File: src/rtl/c432_test_pkg.sv
// c432_test_pkg: shared state encoding, widths, tap positions and step functions for the c432 self-test sequencer
package c432_test_pkg;
  typedef enum logic [1:0] {IDLE, APPLY, CAPTURE, DONE} state_t;
  localparam int LFSR_W = 36;
  localparam int RESP_W = 7;
  localparam int SIG_W = 16;
  localparam int LFSR_TAP_A = 35;
  localparam int LFSR_TAP_B = 10;
  localparam int MISR_TAP_A = 15;
  localparam int MISR_TAP_B = 14;
  localparam int MISR_TAP_C = 12;
  localparam int MISR_TAP_D = 3;
  localparam logic [LFSR_W-1:0] ZERO_SEED = 36'h1;
  // x^36 + x^11 + 1
  function automatic logic [LFSR_W-1:0] lfsr_step(input logic [LFSR_W-1:0] q);
    return {q[LFSR_W-2:0], q[LFSR_TAP_A] ^ q[LFSR_TAP_B]};
  endfunction
  function automatic logic [SIG_W-1:0] misr_step(input logic [SIG_W-1:0] m, input logic [RESP_W-1:0] d);
    return {m[SIG_W-2:0], m[MISR_TAP_A] ^ m[MISR_TAP_B] ^ m[MISR_TAP_C] ^ m[MISR_TAP_D]}
           ^ {{(SIG_W-RESP_W){1'b0}}, d};
  endfunction
endpackage

File: src/rtl/c432_misr.sv
// c432_misr: 16-bit multiple-input signature register compressing 7-bit responses
//   clk/rst_n : clock, synchronous active-low reset
//   clr       : zero the signature (wins over en)
//   en        : fold data into the signature this edge
//   data      : response word
//   sig       : current signature; sig_nxt : value sig takes on an enabled edge
module c432_misr
  import c432_test_pkg::*;
(
  input  logic              clk,
  input  logic              rst_n,
  input  logic              clr,
  input  logic              en,
  input  logic [RESP_W-1:0] data,
  output logic [SIG_W-1:0]  sig,
  output logic [SIG_W-1:0]  sig_nxt
);
  assign sig_nxt = misr_step(sig, data);
  always_ff @(posedge clk) begin
    if (!rst_n || clr) sig <= '0;
    else if (en) sig <= sig_nxt;
  end
endmodule

File: src/rtl/c432_test_sequencer.sv
// c432_test_sequencer: LFSR-driven self-test of the c432 wrapper with MISR signature compare
//   clk/rst_n           : clock, synchronous active-low reset
//   start/abort         : begin a run (IDLE/DONE only) / cancel a run in progress
//   seed/num_vec/golden_sig : run setup, latched on an accepted start
//   dut_in/dut_out      : vector to the wrapper / its response
//   busy/done/pass      : run status; pass is valid while done
//   signature/vec_count : current MISR value / vectors captured so far
module c432_test_sequencer
  import c432_test_pkg::*;
#(
  parameter int SETTLE_CYCLES = 2,
  parameter int CNT_W = 16
) (
  input  logic              clk,
  input  logic              rst_n,
  input  logic              start,
  input  logic              abort,
  input  logic [LFSR_W-1:0] seed,
  input  logic [CNT_W-1:0]  num_vec,
  input  logic [SIG_W-1:0]  golden_sig,
  output logic [LFSR_W-1:0] dut_in,
  input  logic [RESP_W-1:0] dut_out,
  output logic              busy,
  output logic              done,
  output logic              pass,
  output logic [SIG_W-1:0]  signature,
  output logic [CNT_W-1:0]  vec_count
);
  localparam logic [3:0] SETTLE_LAST = 4'(SETTLE_CYCLES - 1);
  state_t state, state_n;
  logic [LFSR_W-1:0] lfsr, lfsr_n;
  logic [3:0] settle;
  logic [CNT_W-1:0] num_l;
  logic [SIG_W-1:0] gold_l, sig_nxt;
  logic accept, capture, last, enter_apply;
  always_comb begin
    accept = start && (state == IDLE || state == DONE);
    // abort suppresses the capture so signature and vec_count freeze for debug
    capture = state == CAPTURE && !abort;
    last = vec_count + CNT_W'(1) == num_l;
    state_n = state;
    case (state)
      IDLE, DONE: state_n = accept ? (num_vec == '0 ? DONE : APPLY) : state;
      APPLY:      state_n = abort ? IDLE : settle == SETTLE_LAST ? CAPTURE : APPLY;
      CAPTURE:    state_n = abort ? IDLE : last ? DONE : APPLY;
      default:    state_n = IDLE;
    endcase
    lfsr_n = accept ? (seed == '0 ? ZERO_SEED : seed) : capture ? lfsr_step(lfsr) : lfsr;
    // the wrapper input only moves when a new vector starts settling
    enter_apply = state_n == APPLY && state != APPLY;
  end
  always_ff @(posedge clk) begin
    if (!rst_n) state <= IDLE;
    else state <= state_n;
  end
  always_ff @(posedge clk) begin
    if (!rst_n) begin
      lfsr <= '0;
      dut_in <= '0;
      settle <= '0;
      num_l <= '0;
      gold_l <= '0;
      vec_count <= '0;
      pass <= 1'b0;
    end else begin
      lfsr <= lfsr_n;
      if (enter_apply) dut_in <= lfsr_n;
      settle <= (state == APPLY && state_n == APPLY) ? settle + 4'd1 : '0;
      if (accept) begin
        num_l <= num_vec;
        gold_l <= golden_sig;
        vec_count <= '0;
        pass <= num_vec == '0 && golden_sig == '0;
      end else if (capture) begin
        vec_count <= vec_count + CNT_W'(1);
        if (last) pass <= sig_nxt == gold_l;
      end
    end
  end
  c432_misr u_misr (
    .clk    (clk),
    .rst_n  (rst_n),
    .clr    (accept),
    .en     (capture),
    .data   (dut_out),
    .sig    (signature),
    .sig_nxt(sig_nxt)
  );
  assign busy = state == APPLY || state == CAPTURE;
  assign done = state == DONE;
endmodule

File: config.mk
export PLATFORM = asap7
export DESIGN_NAME = c432_test_sequencer
export DESIGN_NICKNAME = d
export VERILOG_FILES = /design/src/rtl/c432_test_pkg.sv /design/src/rtl/c432_misr.sv /design/src/rtl/c432_test_sequencer.sv
export SDC_FILE = /design/constraint.sdc
export NUM_CORES = 1
export LEC_CHECK = 0
export BUFFER_PORTS_ARGS = -buffer_cell BUFx3_ASAP7_75t_R
export CAP_MARGIN = 20
export CORE_AREA = 1.2 1.2 12.5 18.3
export CORNER = BC
export DETAILED_ROUTE_END_ITERATION = 6
export DIE_AREA = 0 0 13.7 19.5
export HOLD_SLACK_MARGIN = 6.0
export PLACE_DENSITY = 0.78
export SLEW_MARGIN = 40
export SYNTH_ARGS = -nofsm -noshare
export SYNTH_HDL_FRONTEND = slang
export SYNTH_SLANG_ARGS = --single-unit
File: constraint.sdc
# times in ps, capacitances in fF
create_clock -name clk -period 285 [get_ports clk]
set_input_delay 28.5 -clock clk [delete_from_list [all_inputs] [get_ports clk]]
set_output_delay 28.5 -clock clk [all_outputs]
set_load 3 [all_outputs]
# ---- After elaboration in Yosys (flattened, before gate mapping)
# Index checks and enable logic that the tools add are counted.
dict set report word_totals {
  inputBits 79
  reg_bits 143
  elab_cells 58
  out_inout_bits 71
}
dict set report op_classes {
  mux 13
  eq_ne 8
  addsub 2
  bitwise_logic 6
  n_reduce_logical 20
}
# op n
set ops {}
lappend ops {{$mux W36} 3}
lappend ops {{$logic_not A36 Y1} 1}
lappend ops {{$eq A16 B16 Y1} 2}
lappend ops {{$logic_not A16 Y1} 2}
lappend ops {{$add A16 B1 Y16 const B} 1}
lappend ops {{$xor A16 B7 Y16} 1}
lappend ops {{$mux W2} 6}
lappend ops {{$pmux W2 S3} 1}
lappend ops {{$logic_and A1 B1 Y1} 5}
lappend ops {{$add A4 B1 Y4 const B} 1}
lappend ops {{$eq A2 B1 Y1 const B} 2}
lappend ops {{$eq A2 B2 Y1 const B} 2}
lappend ops {{$eq A4 B1 Y1 const B} 1}
lappend ops {{$reduce_and A2 Y1} 2}
lappend ops {{$reduce_bool A2 Y1} 2}
lappend ops {{$reduce_or A2 Y1} 2}
lappend ops {{$xor A1 B1 Y1} 4}
lappend ops {{$logic_or A1 B1 Y1} 3}
lappend ops {{$mux W1} 3}
lappend ops {{$logic_not A1 Y1} 2}
lappend ops {{$logic_not A2 Y1} 1}
lappend ops {{$ne A2 B1 Y1 const B} 1}
lappend ops {{$not A1 Y1} 1}

# ---- Depth between registers and ports, before layout
# Gate-level depths: netlist of run 1.
dict set report depth {
  word_depth 8
  mapped_depth 11
  ltp_nobuf 7
}

# ---- Hierarchy
# A second synthesis of run 1 with hierarchy kept.
dict set report hier_totals {
  hier_cells 826
  area_unflattened_um2 109.306
}
# mod n_inst cells_per_inst area_per_inst_um2 seq_area_each_um2
set by_module_without_submodules {}
lappend by_module_without_submodules {c432_test_sequencer 1 733 97.482 37.033}
lappend by_module_without_submodules {c432_misr 1 93 11.824 4.666}

# ---- Worst setup path before layout of run 1
# OpenSTA, ideal clock, no wires.
dict set report synth_path {
  path_kind {reg-to-reg}
  start {register vec_count[1]}
  end {register dut_in[17]}
  synth_period_minus_slack_ps 274.8
  setup_ps 7.0
  required_ps 278.0
  stages_incl_launch_ff 11
  path_buffers 3
  setup_slack_ps 10.2
  arrival_time_ps 267.7
  path_cell_list {DFFHQNx1 OR5x1 BUFx3 OR4x1 AO21x1 OA211x2 AND4x2 BUFx6f BUFx12f OA211x2 AO21x2}
}
dict set report synth_via {
  elab_chain_cells 7
}
# element line
set synth_rtl {}
lappend synth_rtl {{from (decl)} c432_test_sequencer.sv:27} ;# output logic [CNT_W-1:0] vec_count
lappend synth_rtl {{from (signal assigned)} c432_test_sequencer.sv:75} ;# vec_count <= vec_count + CNT_W'(1);
lappend synth_rtl {{$add A16 B1 Y16} c432_test_sequencer.sv:40} ;# last = vec_count + CNT_W'(1) == num_l;
lappend synth_rtl {{$eq A16 B16 Y1} c432_test_sequencer.sv:40}
lappend synth_rtl {{$mux W2 (2 in a row)} c432_test_sequencer.sv:45} ;# CAPTURE: state_n = abort ? IDLE : last ? DONE : APPLY;
lappend synth_rtl {{$pmux W2 S3} c432_test_sequencer.sv:42} ;# case (state)
lappend synth_rtl {{$eq A2 B1 Y1} c432_test_sequencer.sv:50} ;# enter_apply = state_n == APPLY && state != APPLY;
lappend synth_rtl {{$logic_and A1 B1 Y1} c432_test_sequencer.sv:50}
lappend synth_rtl {{to (signal assigned)} c432_test_sequencer.sv:67} ;# if (enter_apply) dut_in <= lfsr_n;
lappend synth_rtl {{to (decl)} c432_test_sequencer.sv:21} ;# output logic [LFSR_W-1:0] dut_in,
# Every way passes these cells.
# A chain may end at the register's enable or synchronous reset.

# ---- Worst setup path in the final report of run 1
dict set report layout_path {
  start {register vec_count[4]}
  end {register pass}
}
dict set report layout_via {
  elab_chain_cells 4
}
# element line
set layout_rtl {}
lappend layout_rtl {{$add A16 B1 Y16} c432_test_sequencer.sv:40}
lappend layout_rtl {{$eq A16 B16 Y1} c432_test_sequencer.sv:40}
lappend layout_rtl {{$reduce_bool A2 Y1 (no line)} -}
lappend layout_rtl {{$reduce_and A2 Y1 (no line)} -}
lappend layout_rtl {{to (signal assigned)} c432_test_sequencer.sv:76} ;# if (last) pass <= sig_nxt == gold_l;
lappend layout_rtl {{to (decl)} c432_test_sequencer.sv:25} ;# output logic pass,
# Every way passes these cells.

==> impl_metrics.yaml, run 1 <==
logic_synthesis:
  ys_seq_elements: 143
  syn_area_um2: 106.8
  synth_seq_area_share_pct: 39.04
  synth-compound-area-share_pct: 23.89
  ys_types: 32
  yosys.area_share.simple_pct: 19.22
  syn_inst: 840
  synth_fa_ha_area_share_pct: 0
  mappedNetlistNets: 919
  synth_comb_area_leader: "compound AO/OA/AOI/OAI gates"
  synth_warnings: 1
  synth_area_per_cell_um2: 0.1271
  synth_xor_area_share_pct: 7.659
final_layout:
  final_common_cell: "BUFx3"
  syn_to_final_growth_pct: 29.11
  fillers: 959
  final_cell_mix: "183 x BUFx3, 143 x DFFHQNx1, 138 x BUFx2"
  layout-drive-gt1-share_pct: 54.76
  final_core_util_pct: 73.33
  layout.nets: 1191
  n_antenna_cell: 0
  final_cell_area_um2: 137.9
timing:
  relSlewSlack_pct: 63.03
  finalSetupTns_ps: 0
  skew_ps: 4.130
  slew_viol_final: 0
  period_needed_ps: 280.2
  hold_viol: 0
  worst_slew_pin_slew_ps: 118.3
  rsz0062_at_grt: "false"
  fmax_ghz: 3.569
  setup_viol: 0
  fin_crit_sh_pct: 98.30
  holdWs_ps: 8.196
worst_setup_path:
  worst_path_max_delay_cell: "OR4x1"
  cp_cell_sequence: "OR4x1 > OR4x1 > AO21x1 > OA211x2 > AND4x2 > BUFx6f > OR3x1 > OA211x2"
  worst_r2r_startpoint: "vec_count[4]"
  required_ps: 343
  reg2reg_to: "pass"
  cp_top_family: "simple AND/OR/NAND/NOR gates"
  end_kind: "flop"
  arrival_ps: 339
  cp.depth: 8
  slowest_delay_ps: 50
  reg2reg_depth: 8
  crit_type: "flop to flop"
  crit_start: "vec_count[4]"
  worst-path-buf-inv: 1
  start_kind: "flop"
  cp_max_fo: 13
  r2r_slack_ps: 5
  crit_end: "pass"
route:
  drc: 0
  wirelength_um: 2459
  drt_iter0_markers: 136
  routed_via_density: 6.795
  firstDrtPassIters: 4
  wire_per_inst_um: 1.969
  final_antenna_net_count: 0
  vias: 8487
floorplan:
  initial_core_util_pct: 56.80
  die_area_um2: 267.2
  rows: 62
  die_w_um: 13.70
  core-area_um2: 188.0
  die_h_um: 19.50
  boundaryPins: 150
pwr:
  leakagePower_nw: 97.87
  powerDensity_nw_per_um2: 16500
  power.share.switching_pct: 27.54
  p_int_w: 0.001649
  irDropWorstVdd_v: 0.01138
  p_sw_w: 0.0006266
  power_frac_seq_pct: 39.6
  p_comb_share_pct: 22.7
  clock_power_share_pct: 37.7
clocking:
  htreeDepth: 4
  clock-root-buffer: "BUFx4"
  cts_tree: "built"
  clock_tree.buffer_depth: 2
  clk_latency_ps: 63
  cts_buffers: 17
  clock_sinks: 143
  post-cts-setup-buffer-count: 0
  clk_pin_slew_ps: 13
worst_hold_path:
  hold_class: "input pin to flop"
  hold_depth: 3
global_route:
  use_m4_pct: 3.000
  use_m2_pct: 21.34
  grt_pass1_vias: 8192
  m3_usage_pct: 25.02
  grt_start_max_net_pins: 71
  top_usage_layer: "M3"
  grt_pass1_wl_um: 3901
  grt_remaining_overflow: 0
  grt_util_all_layers_pct: 11.06
run:
  maxCapViolCount: 0
placement:
  dp_hpwl_um: 1676
  dpl_cell_area_um2: 121.5
  port_buffers: 149
  gp_congestion: 0.5312
status:
  status: "finished, final reports clean"
[stage by stage]
stage / power (W) / setup WS, ps / instances
6_report: 0.002276 / 4.838 / 1249
2_1_floorplan: 0.001287 / 10.23 / 840
4_1_cts: 0.002275 / 8.449 / 1248
3_5_place_dp: 0.001395 / 6.404 / 1079
5_1_grt: 0.002325 / 0.3303 / 1249
3_3_place_gp: 0.001393 / 8.563 / 1079
[synth_stat cells (all sizes together)]
master	instances	area, µm²
AND2	47	4.112
AND3	9	0.7873
AND4	3	0.3208
AND5	3	0.3499
AO21	88	7.844
AO32	1	0.1166
AOI21	1	0.1166
AOI221	4	0.8165
BUF	73	5.803
DFFHQN	143	41.70
INV	116	5.074
NAND2	82	7.173
NAND3	2	0.3208
NOR2	12	1.108
NOR3	4	0.6415
OA21	2	0.2041
OA211	130	15.16
OA22	1	0.1458
OA222	1	0.1750
OAI21	8	0.9331
OR2	12	1.050
OR3	18	1.575
OR4	20	2.041
OR5	9	1.050
XNOR2	36	5.774
XOR2	15	2.406
[worst reg2reg max path: stages, from the launching register on]
cell,delay [ps]
DFFHQNx1,44
OR4x1,50
OR4x1,43
AO21x1,18
OA211x2,26
AND4x2,23
BUFx6f,22
OR3x1,24
OA211x2,25
[flip-flops by register name (all words and copies together), names as in the netlist]
name,cells
dut_in,36
lfsr,36
gold_l,16
num_l,16
u_misr.sig,16
vec_count,16
settle,4
state,2
pass,1
[how the worst min path moves through the flow]
stage	slack, ps	startpoint	to
after floorplan	36	abort	state[0]
after global placement	48	settle[2]	settle[2]
after detailed placement	49	settle[2]	settle[2]
after CTS	6	start	num_l[6]
after global routing	7	num_vec[0]	num_l[0]
final	8	rst_n	state[0]
[cells by family (layout without fill, tap and decap cells)]
family                 after synthesis  after routing
flip-flops                         143            143
AO/OA/AOI/OAI                      236            236
XOR/XNOR                            51             51
buffers and inverters              189            474
AND/OR/NAND/NOR                    221            221
[per-layer routing]
| metal | wire, µm | vias up |
|---|---|---|
| M1 | - | 3380 |
| M2 | 850 | 4536 |
| M3 | 1304 | 478 |
| M4 | 193 | 93 |
| M5 | 110 | 0 |
| M6 | 0 | 0 |
| M7 | 0 | - |
[power groups by stage]
stage	clock network, W	logic (W)	registers [W]
2_1_floorplan	0	0.000369	0.000918
3_3_place_gp	0	0.000468	0.000925
3_5_place_dp	0	0.000469	0.000925
4_1_cts	0.000860	0.000513	0.000902
5_1_grt	0.000883	0.000537	0.000905
6_report	0.000858	0.000516	0.000902
[cell type report]
cell class / instances / area (µm²) / area share (%)
clock buffers: 22 / 4.826 / 3.500
clock inverters: 10 / 1.458 / 1.057
inverters: 116 / 5.074 / 3.680
multi-input cells: 508 / 54.41 / 39.46
flip-flops and latches: 143 / 41.70 / 30.24
well taps: 124 / 3.616 / 2.622
repair buffers: 326 / 26.80 / 19.44
[timing repair]
action / CTS / global route
endpoints found under the hold margin: 75 / 1
hold buffers: 137 / 1
gates resized for setup: 0 / 0
No activity file was read; power rests on OpenSTA's default activity.
==> run 2, diff against run 1 <==
Settings changed: BUFFER_PORTS_ARGS -buffer_cell BUFx3_ASAP7_75t_R to unset, CORE_AREA 1.2 1.2 12.5 18.3 to 1.2 1.2 12.2 17.9, DIE_AREA 0 0 13.7 19.5 to 0 0 13.4 19.1, DONT_BUFFER_PORTS set to 1, PLACE_DENSITY 0.78 to 0.74.
==> run 2 against run 1 <==
Clock-buffer cell count is 4 higher; sequential share of layout area rose by 1.6 points; critical endpoint unchanged; sequential power is essentially flat; critical path type unchanged; largest cell class unchanged; global-route usage is 0.55 points higher.
==> impl_metrics.yaml, run 2 (synthesis results as in run 1) <==
status:
  status: "finished, final reports clean"
final_layout:
  layout-drive-gt1-share_pct: 51.67
  final_common_cell: "BUFx2"
  top_regs: "dut_in x36, lfsr x36"
  final_cell_mix: "212 x BUFx2, 142 x DFFHQNx1, 130 x OA211x2"
  seq_area_um2: 41.71
  n_antenna_cell: 0
  layout.nets: 1113
  syn_to_final_growth_pct: 22.68
  multi_input_comb_area_um2: 54.44
  fillers: 809
route:
  wl_m4_um: 304
  drt_iter0_markers: 174
  wl_m3_um: 1309
  wire_per_inst_um: 2.188
  drt-m2-wl_um: 814
  routed_via_density: 7.237
  wirelength_um: 2558
  firstDrtPassIters: 4
  final_antenna_net_count: 0
  drc: 0
  vias: 8460
timing:
  skew_ps: 5.326
  period_needed_ps: 278.9
  rsz0062_at_grt: "false"
  relSlewSlack_pct: 74.84
  setup_viol: 0
  slew_viol_final: 0
  finalSetupTns_ps: 0
  hold_viol: 0
  holdWs_ps: 7.827
  fmax_ghz: 3.586
  fin_crit_sh_pct: 97.86
  worst_slew_pin_slew_ps: 80.53
worst_hold_path:
  hold_class: "input pin to flop"
  hold_depth: 4
floorplan:
  core-area_um2: 179.7
  die_h_um: 19.10
  boundaryPins: 150
  initial_core_util_pct: 59.45
  die_w_um: 13.40
  die_area_um2: 255.9
  rows: 61
worst_setup_path:
  crit_type: "flop to flop"
  arrival_ps: 339
  cp_max_fo: 25
  end_kind: "flop"
  start_kind: "flop"
  reg2reg_depth: 8
  required_ps: 345
clocking:
  clock_tree.buffer_depth: 2
  clock_sinks: 143
  cts_tree: "built"
  htreeDepth: 4
  clk_pin_slew_ps: 12
  cts_buffers: 17
  clock-root-buffer: "BUFx4"
  clk_latency_ps: 64
placement:
  dp_hpwl_um: 1608
  port_buffers: 0
  gp_congestion: 0.5386
global_route:
  grt_pass1_vias: 8047
  grt_start_max_net_pins: 109
  grt_remaining_overflow: 0
  grt_util_all_layers_pct: 11.61
  grt_pass1_wl_um: 3890
pwr:
  leakagePower_nw: 91.24
  irDropWorstVdd_v: 0.01298
  powerDensity_nw_per_um2: 18040
run:
  maxCapViolCount: 0
run 2: cell count changes in the layout (fill, tap and decap cells not counted), moves of 2 or more:
cell     change
BUFx2       +74
INVx5        -3
BUFx3      -155
BUFx16f      +3
BUFx24       +2
run 2: power by group:
| part | total [W] | switching (W) | internal, W |
|---|---|---|---|
| clock network | 0.000948 | 0.000329 | 0.000619 |
| registers | 0.000904 | 0.0000450 | 0.000859 |
| logic | 0.000512 | 0.000232 | 0.000280 |
run 2: final timing paths:
check | to | slack [ps] | startpoint
max | pass | 6 | vec_count[1]
min | pass | 8 | golden_sig[12]
max reg2reg | pass | 6 | vec_count[1]
min reg2reg | settle[2] | 50 | settle[2]
run 2: final cells by class:
type / instances / share of cell area (%)
Clock buffer: 26 / 4.618
Clock inverter: 6 / 0.4229
Inverter: 116 / 3.873
Tap cell: 122 / 2.715
Multi-Input combinational cell: 508 / 41.55
Timing Repair Buffer: 248 / 14.98
Sequential cell: 143 / 31.84
run 2: per-layer routing:
layer	track usage [%]	share of wire (%)	vias up
M1	-	-	3224
M2	22.70	32	4526
M3	24.66	51	598
M4	4.844	12	110
M5	4.289	5.0	2
M6	0	0	0
M7	0	0	-
run 2: what timing repair did:
item                                    4_1_cts  5_1_grt
gates resized for setup                       0        3
hold buffers                                191       22
endpoints found under the hold margin       111       22
endpoints found under the setup margin        0       39
setup buffers                                 0        0
run 2: through the flow:
stage / worst slack [ps] / cells / cell area (µm²) / utilization [%] / power, W
6_report: 6.112 / 1169 / 131.0 / 72.93 / 0.002364
5_1_grt: 0.6373 / 1169 / 131.0 / 72.93 / 0.002414
4_1_cts: 8.898 / 1143 / 128.2 / 71.37 / 0.002350
3_5_place_dp: 8.368 / 920 / 107.7 / 59.94 / 0.001311
3_3_place_gp: 10.66 / 920 / 107.7 / 59.94 / 0.001307
2_1_floorplan: 10.23 / 840 / 106.8 / - / 0.001287
run 2: worst max-delay path: stages, from the launching register on:
cell	delay (ps)
DFFHQNx1	45
OR5x2	50
OR4x1	38
AO21x1	18
OA211x2	26
AND4x2	18
BUFx6f	18
OR3x1	24
OA211x2	25
